$ cat config.mk
export PLATFORM = asap7
export DESIGN_NAME = seg7_scan_driver
export DESIGN_NICKNAME = d
export VERILOG_FILES = /design/src/rtl/seg7_scan_driver.sv
export SDC_FILE = /design/constraint.sdc
export NUM_CORES = 1
export LEC_CHECK = 0
export ABC_AREA = 0
export BUFFER_PORTS_ARGS = -buffer_cell BUFx2_ASAP7_75t_R
export CAP_MARGIN = 10
export CORE_UTILIZATION = 64
export CORNER = BC
export CTS_BUF_LIST = BUFx8_ASAP7_75t_R
export DETAILED_ROUTE_END_ITERATION = 12
export PLACE_DENSITY = 0.87
export SYNTH_ARGS = -nofsm -noshare
export SYNTH_HDL_FRONTEND = slang
export SYNTH_SLANG_ARGS = --single-unit
$ cat constraint.sdc
# times in ps, capacitances in fF
create_clock -name clock -period 640 [get_ports clock]
set_clock_uncertainty 15 [all_clocks]
set_input_delay 128 -clock clock [delete_from_list [all_inputs] [get_ports clock]]
set_output_delay 128 -clock clock [all_outputs]
set_load 10 [all_outputs]
$ cat src/rtl/seg7_scan_driver.sv
// seg7_scan_driver: time-multiplexed driver for an eight-digit common-anode
// seven-segment display. The eight character words are snapshotted once per
// frame. Each digit slot opens with a guard interval that has all anodes off,
// which prevents ghosting between digits.
// Optional feature: define SEG7_BLINK_EN to add the blink port and the frame
// counter that blanks the anodes on alternate blink half-periods.
module seg7_scan_driver #(
    parameter int unsigned DIV          = 100000,
    parameter int unsigned GUARD        = 2000,
    parameter int unsigned BLINK_FRAMES = 64
) (
    input  logic       clock,
    input  logic       reset,
    input  logic [6:0] d1,
    input  logic [6:0] d2,
    input  logic [6:0] d3,
    input  logic [6:0] d4,
    input  logic [6:0] d5,
    input  logic [6:0] d6,
    input  logic [6:0] d7,
    input  logic [6:0] d8,
`ifdef SEG7_BLINK_EN
    input  logic       blink,
`endif
    output logic [7:0] an,
    output logic [6:0] seg,
    output logic       dp
);

    localparam int unsigned CW = (DIV > 1) ? $clog2(DIV) : 1;

    logic [CW-1:0] slot_cnt;
    logic [2:0]    idx;
    logic [6:0]    snap [8];
    logic [6:0]    din  [8];
    logic          frame_start;
    logic          slot_last;
    logic [6:0]    cur_word;
    logic [7:0]    an_next;
    logic [6:0]    seg_next;
    logic          dp_next;

    assign din[0] = d1;
    assign din[1] = d2;
    assign din[2] = d3;
    assign din[3] = d4;
    assign din[4] = d5;
    assign din[5] = d6;
    assign din[6] = d7;
    assign din[7] = d8;

    assign frame_start = (slot_cnt == '0) && (idx == 3'd0);
    assign slot_last   = (slot_cnt == CW'(DIV - 1));

    // At the frame start the snapshot is being loaded this very edge, so digit 0
    // is decoded straight from its input. That puts d1 on seg one cycle after release.
    assign cur_word = frame_start ? d1 : snap[idx];

    // Character code to cathode pattern {g,f,e,d,c,b,a}, active-low.
    function automatic logic [6:0] decode(input logic [4:0] code);
        logic [6:0] pat;
        case (code)
            5'h00:   pat = 7'b1000000;
            5'h01:   pat = 7'b1111001;
            5'h02:   pat = 7'b0100100;
            5'h03:   pat = 7'b0110000;
            5'h04:   pat = 7'b0011001;
            5'h05:   pat = 7'b1100001;
            5'h06:   pat = 7'b0010010;
            5'h07:   pat = 7'b0000110;
            5'h08:   pat = 7'b0000111;
            5'h09:   pat = 7'b1000001;
            5'h0A:   pat = 7'b0001100;
            5'h0B:   pat = 7'b0000011;
            5'h0C:   pat = 7'b1000110;
            5'h0D:   pat = 7'b1000111;
            5'h0E:   pat = 7'b0010001;
            5'h0F:   pat = 7'b1000010;
            5'h11:   pat = 7'b0111111;
            default: pat = 7'b1111111;
        endcase
        return pat;
    endfunction

`ifdef SEG7_BLINK_EN
    localparam int unsigned FW = (BLINK_FRAMES > 0) ? $clog2(2 * BLINK_FRAMES) : 1;

    logic [FW-1:0] frame_cnt;

    // Frame counter for blinking. It is held at 0 while blink is low, so a blink
    // request always starts with the visible half.
    always_ff @(posedge clock) begin
        if (!reset || !blink) begin
            frame_cnt <= '0;
        end else if (slot_last && (idx == 3'd7)) begin
            frame_cnt <= (frame_cnt == FW'(2 * BLINK_FRAMES - 1)) ? '0 : frame_cnt + FW'(1);
        end
    end
`else
    logic unused_blink_frames;
    assign unused_blink_frames = (BLINK_FRAMES != 0);
`endif

    // Slot and digit counters. idx advances each time slot_cnt wraps.
    always_ff @(posedge clock) begin
        if (!reset) begin
            slot_cnt <= '0;
            idx      <= 3'd0;
        end else if (slot_last) begin
            slot_cnt <= '0;
            idx      <= idx + 3'd1;
        end else begin
            slot_cnt <= slot_cnt + CW'(1);
        end
    end

    // Load the snapshot once per frame so that no frame shows mixed input states.
    always_ff @(posedge clock) begin
        if (!reset) begin
            for (int i = 0; i < 8; i++) snap[i] <= 7'd0;
        end else if (frame_start) begin
            for (int i = 0; i < 8; i++) snap[i] <= din[i];
        end
    end

    // Next-state values for the output registers: guard/drive phase and digit decode.
    always_comb begin
        an_next  = 8'hFF;
        seg_next = 7'h7F;
        dp_next  = 1'b1;
        if (slot_cnt >= CW'(GUARD)) begin
            an_next = ~(8'b1 << idx);
        end
`ifdef SEG7_BLINK_EN
        if (blink && (frame_cnt >= FW'(BLINK_FRAMES))) begin
            an_next = 8'hFF;
        end
`endif
        if (cur_word[6]) begin
            seg_next = decode(cur_word[5:1]);
            dp_next  = cur_word[0];
        end
    end

    // Registered outputs. Reset puts the display dark.
    always_ff @(posedge clock) begin
        if (!reset) begin
            an  <= 8'hFF;
            seg <= 7'h7F;
            dp  <= 1'b1;
        end else begin
            an  <= an_next;
            seg <= seg_next;
            dp  <= dp_next;
        end
    end

endmodule
==> flow_summary.json, run 1 <==
{
  "grt_use_total_pct": 9.833,
  "netlist_area_um2": 65.49,
  "timing.setup.critical_path_class": "register to register",
  "place_hpwl_um": 842.2,
  "area_delta_synth_final_pct": 11.20,
  "cts_setup_buffers": 0,
  "design.portCount": 74,
  "h-tree-depth": 3,
  "cap_viol_max_count": 0,
  "timing.critical_path.cells": "AND4x1 -> AND2x2 -> AND3x1 -> OA31x2 -> AND3x1 -> AO21x1 -> AO221x1",
  "tritoncts": "done",
  "detail_route.drc_violations": 0,
  "clock_tree.buffer_depth": 2,
  "n_antenna_cell": 0,
  "post_cts_resized": 0,
  "report.power.total_mw": 0.5432,
  "reg2reg_from": "idx[0]",
  "worst-path-max-fanout": 23,
  "path_clk_slew_ps": 13,
  "crit_path_start_kind": "register",
  "dr_total_vias": 4517,
  "hold_path.startpoint": "snap[0][6]",
  "initial_core_util_pct": 65.27,
  "worst-slew-pin-transition_ps": 160.4,
  "synth.avg_cell_area_um2": 0.1315,
  "finalSetupTns_ps": 0,
  "final_layout_size_suffix_gt1_share_pct": 38.99,
  "detail_route.wirelength_um": 1146,
  "cellPowerDensity_nw_per_um2": 7458,
  "area_inside_the_core_boundary_um2": 100.3,
  "place_worst_setup_slack_ps": 313.9,
  "detail-route-antenna-nets": 0,
  "postLayoutCoreUtil_pct": 72.58,
  "r2r-end": "seg[3]",
  "die_height_um": 12.12,
  "cts.hold.buffers_added": 0,
  "synth.yosys.seq_area_share_pct": 42.30,
  "timing_max_transition_violations_final": 0,
  "static-leakage-power_nw": 46.05,
  "status": "completed",
  "finalSetupViolCount": 0,
  "slowest_delay_ps": 65,
  "worst-r2r-setup-slack_ps": 317,
  "syn-num-nets": 556,
  "fillers": 515,
  "rows": 37,
  "max_slew_margin_pct": 49.86,
  "crit_path_end_kind": "register",
  "layout.nets": 609,
  "drt_first_iter_violations": 123,
  "vias_in_the_first_global_route": 4297,
  "timing.final.crit_share_pct": 50.49,
  "final_hold_viol_count": 0,
  "post_synth_num_cell_types": 27,
  "synthesis.instances": 498,
  "ys_seq_elements": 95,
  "synth_top_cell_by_area": "DFFHQNx1_ASAP7_75t_R",
  "synth_top_area_share_pct": 42.30,
  "hold-worst-slack_ps": 23.78,
  "holdPathStages": 1,
  "synthTopCellsByArea": "DFFHQNx1_ASAP7_75t_R (42%), OA211x2_ASAP7_75t_R (12%), NAND2x1_ASAP7_75t_R (11%)",
  "design.die.area_um2": 146.8,
  "hold_path.class": "register to register",
  "drt-wirelength-per-cell_um": 1.825,
  "globalRouteOverflowTotal": 0,
  "clkSinkCount": 95,
  "finalCriticalPeriod_ps": 323.2,
  "slowest_stage": "AND3x1_ASAP7_75t_R",
  "insertion_delay_ps": 42,
  "setup_repair_after_global_routing_missed_its_margin": "false",
  "crit_path_dat_ps": 343,
  "max_clock_freq_mhz": 3094,
  "weighted_congestion_reported_at_the_end_of_routability_driven_placement": 0.5635,
  "holdPathEnd": "snap[0][6]",
  "port_buffers": 73,
  "synth_warnings": 1,
  "maximum_number_of_pins_on_one_net_before_global_route_repair": 66,
  "r2r_cells": 7,
  "largest_voltage_drop_on_the_vdd_net_mv": 2.944,
  "global_route_wire_length_before_repair_um": 1911,
  "postLayoutSetupSlackWorst_ps": 316.8,
  "cts_root_buffer": "BUFx8_ASAP7_75t_R",
  "vias_cell": 7.193,
  "die-width_um": 12.12,
  "number_of_buffers_added_by_the_clock_tree_synthesis_step": 9,
  "critical-path-top-cell-by-count": "AND3x1_ASAP7_75t_R",
  "worstPathRequired_ps": 660,
  "drt_first_pass_iters": 4
}
[area by class of cell]
class                      instances  area [um2]  share of cell area [%]
multi-input combinational        326       33.48                   45.97
clock buffer                      11       1.925                   2.643
tap                               74       2.158                   2.963
inverter                          44       1.925                   2.643
clock inverter                     3      0.1458                  0.2002
timing repair buffer              75       5.497                   7.548
sequential                        95       27.70                   38.04
[critical path: cells and delay by family (launching register included)]
kind,cells,cell delay (ps)
AND/OR/NAND/NOR,4,145
AO/OA/AOI/OAI,3,91
flip-flops,1,61
[placed cells by master, fill, tap and decap left out, types with 4 or more instances in the layout]
cell type,count
AO33x2_ASAP7_75t_R,4
OR4x1_ASAP7_75t_R,7
OA211x2_ASAP7_75t_R,67
OAI21x1_ASAP7_75t_R,8
DFFHQNx1_ASAP7_75t_R,95
OR3x1_ASAP7_75t_R,24
AND4x1_ASAP7_75t_R,8
NOR2x1_ASAP7_75t_R,7
AOI21x1_ASAP7_75t_R,15
AO21x1_ASAP7_75t_R,14
BUFx8_ASAP7_75t_R,11
AND2x2_ASAP7_75t_R,21
AND3x1_ASAP7_75t_R,22
BUFx2_ASAP7_75t_R,73
NAND2x1_ASAP7_75t_R,84
OR2x2_ASAP7_75t_R,21
INVx1_ASAP7_75t_R,46
[per-layer routing]
| layer | GRT usage, % | wire, um |
|---|---|---|
| M7 | 0 | 0 |
| M5 | 3.298 | 39 |
| M6 | 0 | 0 |
| M4 | 3.107 | 107 |
| M2 | 23.15 | 460 |
| M3 | 18.67 | 538 |
[synth_stat cells]
cell	count
DFFHQNx1_ASAP7_75t_R	95
NAND2x1_ASAP7_75t_R	84
OA211x2_ASAP7_75t_R	67
INVx1_ASAP7_75t_R	44
BUFx2_ASAP7_75t_R	33
OR3x1_ASAP7_75t_R	25
AND3x1_ASAP7_75t_R	22
AND2x2_ASAP7_75t_R	21
OR2x2_ASAP7_75t_R	21
AOI21x1_ASAP7_75t_R	15
AO21x1_ASAP7_75t_R	14
AND4x1_ASAP7_75t_R	8
OAI21x1_ASAP7_75t_R	8
NOR2x1_ASAP7_75t_R	7
OR4x1_ASAP7_75t_R	7
AO33x2_ASAP7_75t_R	4
AO31x2_ASAP7_75t_R	3
OA31x2_ASAP7_75t_R	3
OR5x1_ASAP7_75t_R	3
XOR2x2_ASAP7_75t_R	3
AO221x1_ASAP7_75t_R	2
AOI211x1_ASAP7_75t_R	2
OA21x2_ASAP7_75t_R	2
XNOR2x2_ASAP7_75t_R	2
AND2x4_ASAP7_75t_R	1
AO211x2_ASAP7_75t_R	1
OAI22x1_ASAP7_75t_R	1
[logic make-up (layout without fill, tap and decap cells)]
group           count (synthesis)  count (layout)  synth area share, %
simple gates                  199             199                27.14
compound gates                122             122                22.73
flops                          95              95                42.30
buf+inv                        77             133                6.612
xor+xnor                        5               5                1.224
[registers in the layout, summed over array words and instances (netlist names), named ones only]
name and cells:
an 8, snap 56, dp 1, slot_cnt 17, idx 3, seg 7
[where the power goes]
| group | switching [mW] | internal [mW] | total [mW] | leakage (nW) |
|---|---|---|---|---|
| clock network | 0.0714 | 0.0788 | 0.150 | 1.74 |
| logic | 0.0648 | 0.0614 | 0.126 | 29.5 |
| registers | 0.0141 | 0.253 | 0.267 | 14.8 |
| total | 0.150 | 0.393 | 0.543 | 46.1 |
[worst max-delay path by stage]
stage	startpoint	endpoint	slack [ps]	depth (start not counted)
floorplan	slot_cnt[0]	slot_cnt[16]	348	7
global placement	idx[0]	seg[3]	316	7
detailed placement	idx[0]	seg[3]	314	7
CTS	idx[0]	seg[3]	320	7
global route	idx[0]	seg[3]	306	7
finish	idx[0]	seg[3]	317	7
[stage by stage]
step / area [um2] / cells
3_3_place_gp: 70.76 / 614
5_1_grt: 72.83 / 628
4_1_cts: 72.83 / 628
2_1_floorplan: 65.49 / 498
6_report: 72.83 / 628
3_5_place_dp: 70.76 / 614
No activity file was read; power rests on OpenSTA's default activity.
==> run 2: changes to the inputs <==
--- a/config.mk
+++ b/config.mk
@@ -8,11 +8,11 @@
 export ABC_AREA = 0
 export BUFFER_PORTS_ARGS = -buffer_cell BUFx2_ASAP7_75t_R
 export CAP_MARGIN = 10
-export CORE_UTILIZATION = 64
+export CORE_UTILIZATION = 59
 export CORNER = BC
 export CTS_BUF_LIST = BUFx8_ASAP7_75t_R
 export DETAILED_ROUTE_END_ITERATION = 12
-export PLACE_DENSITY = 0.87
+export PLACE_DENSITY = 0.81
 export SYNTH_ARGS = -nofsm -noshare
 export SYNTH_HDL_FRONTEND = slang
 export SYNTH_SLANG_ARGS = --single-unit
==> constraint.sdc (replaced) <==
# times in ps, capacitances in fF
create_clock -name clock -period 310 [get_ports clock]
set_clock_uncertainty 15 [all_clocks]
set_input_delay 62 -clock clock [delete_from_list [all_inputs] [get_ports clock]]
set_output_delay 62 -clock clock [all_outputs]
set_load 10 [all_outputs]
==> flow_summary.json, run 2 (synthesis results as in run 1) <==
{
  "status": "completed",
  "max_slew_margin_pct": 68.16,
  "area_inside_the_core_boundary_um2": 107.5,
  "layout.nets": 618,
  "number_of_buffers_added_by_the_clock_tree_synthesis_step": 9,
  "design.portCount": 74,
  "timing.final.crit_share_pct": 92.47,
  "detail_route.drc_violations": 0,
  "largest_voltage_drop_on_the_vdd_net_mv": 6.048,
  "grt_use_total_pct": 9.278,
  "holdPathEnd": "dp",
  "crit_buf_inv": 0,
  "rows": 38,
  "drt_first_iter_violations": 151,
  "insertion_delay_ps": 42,
  "cap_viol_max_count": 0,
  "finalSetupViolCount": 0,
  "detail_route.wirelength.m2_um": 454,
  "weighted_congestion_reported_at_the_end_of_routability_driven_placement": 0.5620,
  "h-tree-depth": 3,
  "r2r-end": "slot_cnt[16]",
  "reg.largest.list": "snap (56), slot_cnt (17), an (8)",
  "critical-path-top-cell-by-count": "OR4x1_ASAP7_75t_R",
  "port_buffers": 73,
  "die_height_um": 12.54,
  "area_delta_synth_final_pct": 13.07,
  "most-common-layout-cells": "DFFHQNx1_ASAP7_75t_R (95), NAND2x1_ASAP7_75t_R (84), BUFx2_ASAP7_75t_R (73)",
  "crit_path_start_kind": "register",
  "place_hpwl_um": 852.3,
  "max_reg_flops": 56,
  "slowest_stage": "DFFHQNx1_ASAP7_75t_R",
  "dr_total_vias": 4546,
  "die-width_um": 12.54,
  "timing.critical_path.cells": "OR5x1 -> OR4x1 -> OR2x2 -> OR4x1 -> OR4x1 -> XOR2x2 -> AND2x4",
  "cts_setup_buffers": 0,
  "worst-path-max-fanout": 6,
  "holdPathStages": 2,
  "vias_cell": 7.092,
  "detail-route-antenna-nets": 0,
  "globalRouteOverflowTotal": 0,
  "fillers": 569,
  "drt-wirelength-per-cell_um": 1.807,
  "hold_path.startpoint": "d1[0]",
  "drt_first_pass_iters": 3,
  "slowest_delay_ps": 51,
  "tritoncts": "done",
  "finalSetupTns_ps": 0,
  "vias_in_the_first_global_route": 4367,
  "clock_tree.buffer_depth": 2,
  "cellPowerDensity_nw_per_um2": 15460,
  "maximum_number_of_pins_on_one_net_before_global_route_repair": 60,
  "largest-register": "snap",
  "n_antenna_cell": 0,
  "clkSinkCount": 95,
  "setup_repair_after_global_routing_missed_its_margin": "false",
  "timing.setup.critical_path_class": "register to register",
  "detailroute.wirelength.m3_um": 549,
  "finalCriticalPeriod_ps": 286.7,
  "worst-r2r-setup-slack_ps": 23,
  "reg2reg_from": "slot_cnt[0]",
  "path_clk_slew_ps": 16,
  "crit_path_end_kind": "register",
  "detail_route.wirelength_um": 1158,
  "critical-path-top-delay-family": "simple AND/OR/NAND/NOR gates",
  "r2r_cells": 7,
  "crit_path_dat_ps": 306,
  "worstPathRequired_ps": 329,
  "final_layout_size_suffix_gt1_share_pct": 40.35,
  "final_hold_viol_count": 0,
  "cts.hold.buffers_added": 0,
  "report.power.total_mw": 1.145,
  "hold_path.class": "input pin to register",
  "design.die.area_um2": 157.1,
  "timing_max_transition_violations_final": 0,
  "cts_root_buffer": "BUFx8_ASAP7_75t_R",
  "initial_core_util_pct": 60.93,
  "post_cts_resized": 0,
  "m4WireLength_um": 103,
  "static-leakage-power_nw": 47.43,
  "worst-slew-pin-transition_ps": 101.9,
  "max_clock_freq_mhz": 3489,
  "most_common_library_cell_in_the_layout_ignoring_fill_and_taps": "DFFHQNx1_ASAP7_75t_R",
  "global_route_wire_length_before_repair_um": 1898
}
## run 2: cell types whose count changed in the layout (fill, tap and decap cells not counted), sizes merged
cell  before  now
BUF       86   96
INV       47   48
## run 2: layout make-up
| type | count | area, um2 | share of cell area (%) |
|---|---|---|---|
| Timing Repair Buffer | 84 | 6.401 | 8.643 |
| Clock inverter | 4 | 0.2333 | 0.3150 |
| Tap cell | 76 | 2.216 | 2.993 |
| Sequential cell | 95 | 27.70 | 37.41 |
| Multi-Input combinational cell | 326 | 33.48 | 45.21 |
| Inverter | 44 | 1.925 | 2.599 |
| Clock buffer | 12 | 2.100 | 2.835 |
## run 2: how the worst max path moves through the flow
stage,startpoint,to,slack [ps],cells after the start
2_1_floorplan,slot_cnt[0],slot_cnt[16],18,7
4_1_cts,slot_cnt[0],slot_cnt[16],24,7
6_report,slot_cnt[0],slot_cnt[16],23,7
5_1_grt,slot_cnt[0],slot_cnt[16],18,7
3_5_place_dp,slot_cnt[0],slot_cnt[16],20,7
3_3_place_gp,slot_cnt[0],slot_cnt[16],24,7
## run 2: where the power goes
group	leakage, nW	switching (mW)	total [mW]	internal, mW
Combinational	30.7	0.136	0.263	0.127
Sequential	14.8	0.0269	0.548	0.521
Clock	1.96	0.155	0.334	0.179
## run 2: metal layers
layer / GRT usage [%] / share of wire [%] / vias up
M1: - / - / 1845
M2: 21.27 / 39 / 2441
M3: 18.03 / 47 / 210
M4: 2.448 / 8.9 / 50
M5: 3.823 / 4.4 / 0
M6: 0 / 0 / 0
M7: 0 / 0 / -
## run 2: through the flow
stage | hold slack (ps) | cell area [um2] | std cells | setup WS, ps | util, %
floorplan | 21.53 | 65.49 | 498 | 17.73 | -
global placement | 23.56 | 71.72 | 625 | 23.55 | 66.73
detailed placement | 23.86 | 71.72 | 625 | 20.33 | 66.73
CTS | 23.13 | 74.05 | 641 | 23.97 | 68.90
global route | 21.39 | 74.05 | 641 | 18.06 | 68.90
finish | 22.63 | 74.05 | 641 | 23.35 | 68.90
==> run 3: changes to the inputs <==
--- a/config.mk
+++ b/config.mk
@@ -8,6 +8,8 @@
 export ABC_AREA = 0
 export BUFFER_PORTS_ARGS = -buffer_cell BUFx2_ASAP7_75t_R
 export CAP_MARGIN = 10
+export CORE_ASPECT_RATIO = 1.4
+export CORE_MARGIN = 3
 export CORE_UTILIZATION = 59
 export CORNER = BC
 export CTS_BUF_LIST = BUFx8_ASAP7_75t_R
==> flow_summary.json, run 3 (synthesis results as in run 1) <==
{
  "status": "completed",
  "report.power.total_mw": 1.142,
  "crit_path_start_kind": "register",
  "die-width_um": 14.90,
  "most_common_library_cell_in_the_layout_ignoring_fill_and_taps": "DFFHQNx1_ASAP7_75t_R",
  "rows": 45,
  "slowest_stage": "DFFHQNx1_ASAP7_75t_R",
  "vias_cell": 6.815,
  "detail_route.drc_violations": 0,
  "detail_route.wirelength_um": 1340,
  "switching_power_mw": 0.3465,
  "setup_repair_after_global_routing_missed_its_margin": "false",
  "initial_core_util_pct": 60.87,
  "critical-path-top-cell-by-count": "OR4x1_ASAP7_75t_R",
  "clock_tree.buffer_depth": 2,
  "insertion_delay_ps": 43,
  "design.portCount": 74,
  "drt_first_iter_violations": 154,
  "hold_path.class": "input pin to register",
  "max_clock_freq_mhz": 3500,
  "postLayoutCoreUtil_pct": 69.78,
  "crit_path_end_kind": "register",
  "static-leakage-power_nw": 47.71,
  "area_delta_synth_final_pct": 14.65,
  "gr-usage-m3_pct": 11.25,
  "port_buffers": 73,
  "worst-path-max-fanout": 5,
  "cts_setup_buffers": 0,
  "hold-worst-slack_ps": 21.73,
  "grt_use_total_pct": 5.786,
  "largest_voltage_drop_on_the_vdd_net_mv": 4.394,
  "layoutNonFillerInstCount": 659,
  "finalSetupTns_ps": 0,
  "path_clk_slew_ps": 16,
  "timing.final.crit_share_pct": 92.16,
  "weighted_congestion_reported_at_the_end_of_routability_driven_placement": 0.5368,
  "clkSinkCount": 95,
  "placedCellCount": 643,
  "drt_first_pass_iters": 4,
  "timing.setup.critical_path_class": "register to register",
  "crit_path_dat_ps": 306,
  "dr_total_vias": 4491,
  "largest-register": "snap",
  "reg.largest.list": "snap (56), slot_cnt (17), an (8)",
  "tritoncts": "done",
  "final_hold_viol_count": 0,
  "finalSetupViolCount": 0,
  "seq_area_um2": 27.70,
  "multiInputGateArea_um2": 33.48,
  "detail-route-antenna-nets": 0,
  "globalRouteOverflowTotal": 0,
  "worstPathRequired_ps": 330,
  "seq_power_share_pct": 47.9,
  "place_hpwl_um": 1043,
  "timing_max_transition_violations_final": 0,
  "crit_buf_inv": 0,
  "use_m4_pct": 2.703,
  "cap_viol_max_count": 0,
  "final_layout_size_suffix_gt1_share_pct": 40.95,
  "drt-wirelength-per-cell_um": 2.033,
  "number_of_buffers_added_by_the_clock_tree_synthesis_step": 9,
  "fillers": 573,
  "grt_util_m2_pct": 10.88,
  "max_reg_flops": 56,
  "clkPwrFrac_pct": 29.1,
  "layout.nets": 622,
  "die_height_um": 18.47,
  "max_slew_margin_pct": 67.97,
  "worst-slew-pin-transition_ps": 102.5,
  "design.die.area_um2": 275.2,
  "grt-busiest-layer": "M3",
  "post_cts_resized": 0,
  "critical-path-top-delay-family": "simple AND/OR/NAND/NOR gates",
  "global_route_wire_length_before_repair_um": 2073,
  "timing.critical_path.cells": "OR5x1 -> OR4x1 -> OR2x2 -> OR4x1 -> OR4x1 -> XOR2x2 -> AND2x4",
  "n_antenna_cell": 0,
  "h-tree-depth": 3,
  "slowest_delay_ps": 47,
  "cts.hold.buffers_added": 0,
  "intPower_mw": 0.7956,
  "cts_root_buffer": "BUFx8_ASAP7_75t_R",
  "vias_in_the_first_global_route": 4392,
  "share_comb_of_total_power_pct": 23.0,
  "most-common-layout-cells": "DFFHQNx1_ASAP7_75t_R (95), NAND2x1_ASAP7_75t_R (84), BUFx2_ASAP7_75t_R (73)",
  "maximum_number_of_pins_on_one_net_before_global_route_repair": 44,
  "fraction_of_power_spent_switching_nets_pct": 30.34,
  "finalCriticalPeriod_ps": 285.7,
  "cellPowerDensity_nw_per_um2": 15210,
  "area_inside_the_core_boundary_um2": 107.6
}
run 3: stage by stage:
step / worst slack, ps / cell area [um2]
global placement: 27.43 / 72.42
floorplan: 17.73 / 65.49
global route: 20.83 / 75.09
CTS: 26.57 / 75.09
detailed placement: 22.74 / 72.42
finish: 24.30 / 75.09
run 3: final timing paths:
check / startpoint / to / slack (ps) / depth (start not counted)
worst max-delay path: slot_cnt[2] / slot_cnt[16] / 24 / 7
worst min-delay path: d1[0] / dp / 22 / 2
worst max register to register: slot_cnt[2] / slot_cnt[16] / 24 / 7
worst min register to register: snap[0][6] / snap[0][6] / 27 / 1
run 3: layout make-up:
class / count / share of cell area [%]
multi-input cells: 326 / 44.58
flip-flops and latches: 95 / 36.89
repair buffers: 88 / 8.913
well taps: 90 / 3.495
inverters: 44 / 2.563
clock buffers: 9 / 2.097
clock inverters: 7 / 1.456
run 3: power groups by stage:
stage,clock [mW],combinational (mW),sequential [mW]
4_1_cts,0.334,0.263,0.548
3_5_place_dp,0,0.262,0.563
2_1_floorplan,0,0.225,0.561
5_1_grt,0.348,0.274,0.549
3_3_place_gp,0,0.259,0.563
6_report,0.332,0.263,0.547
run 3: layer usage:
layer / wire (um) / vias up
M6: 0 / 0
M3: 638 / 210
M1: - / 1853
M7: 0 / -
M5: 118 / 0
M2: 457 / 2372
M4: 126 / 56
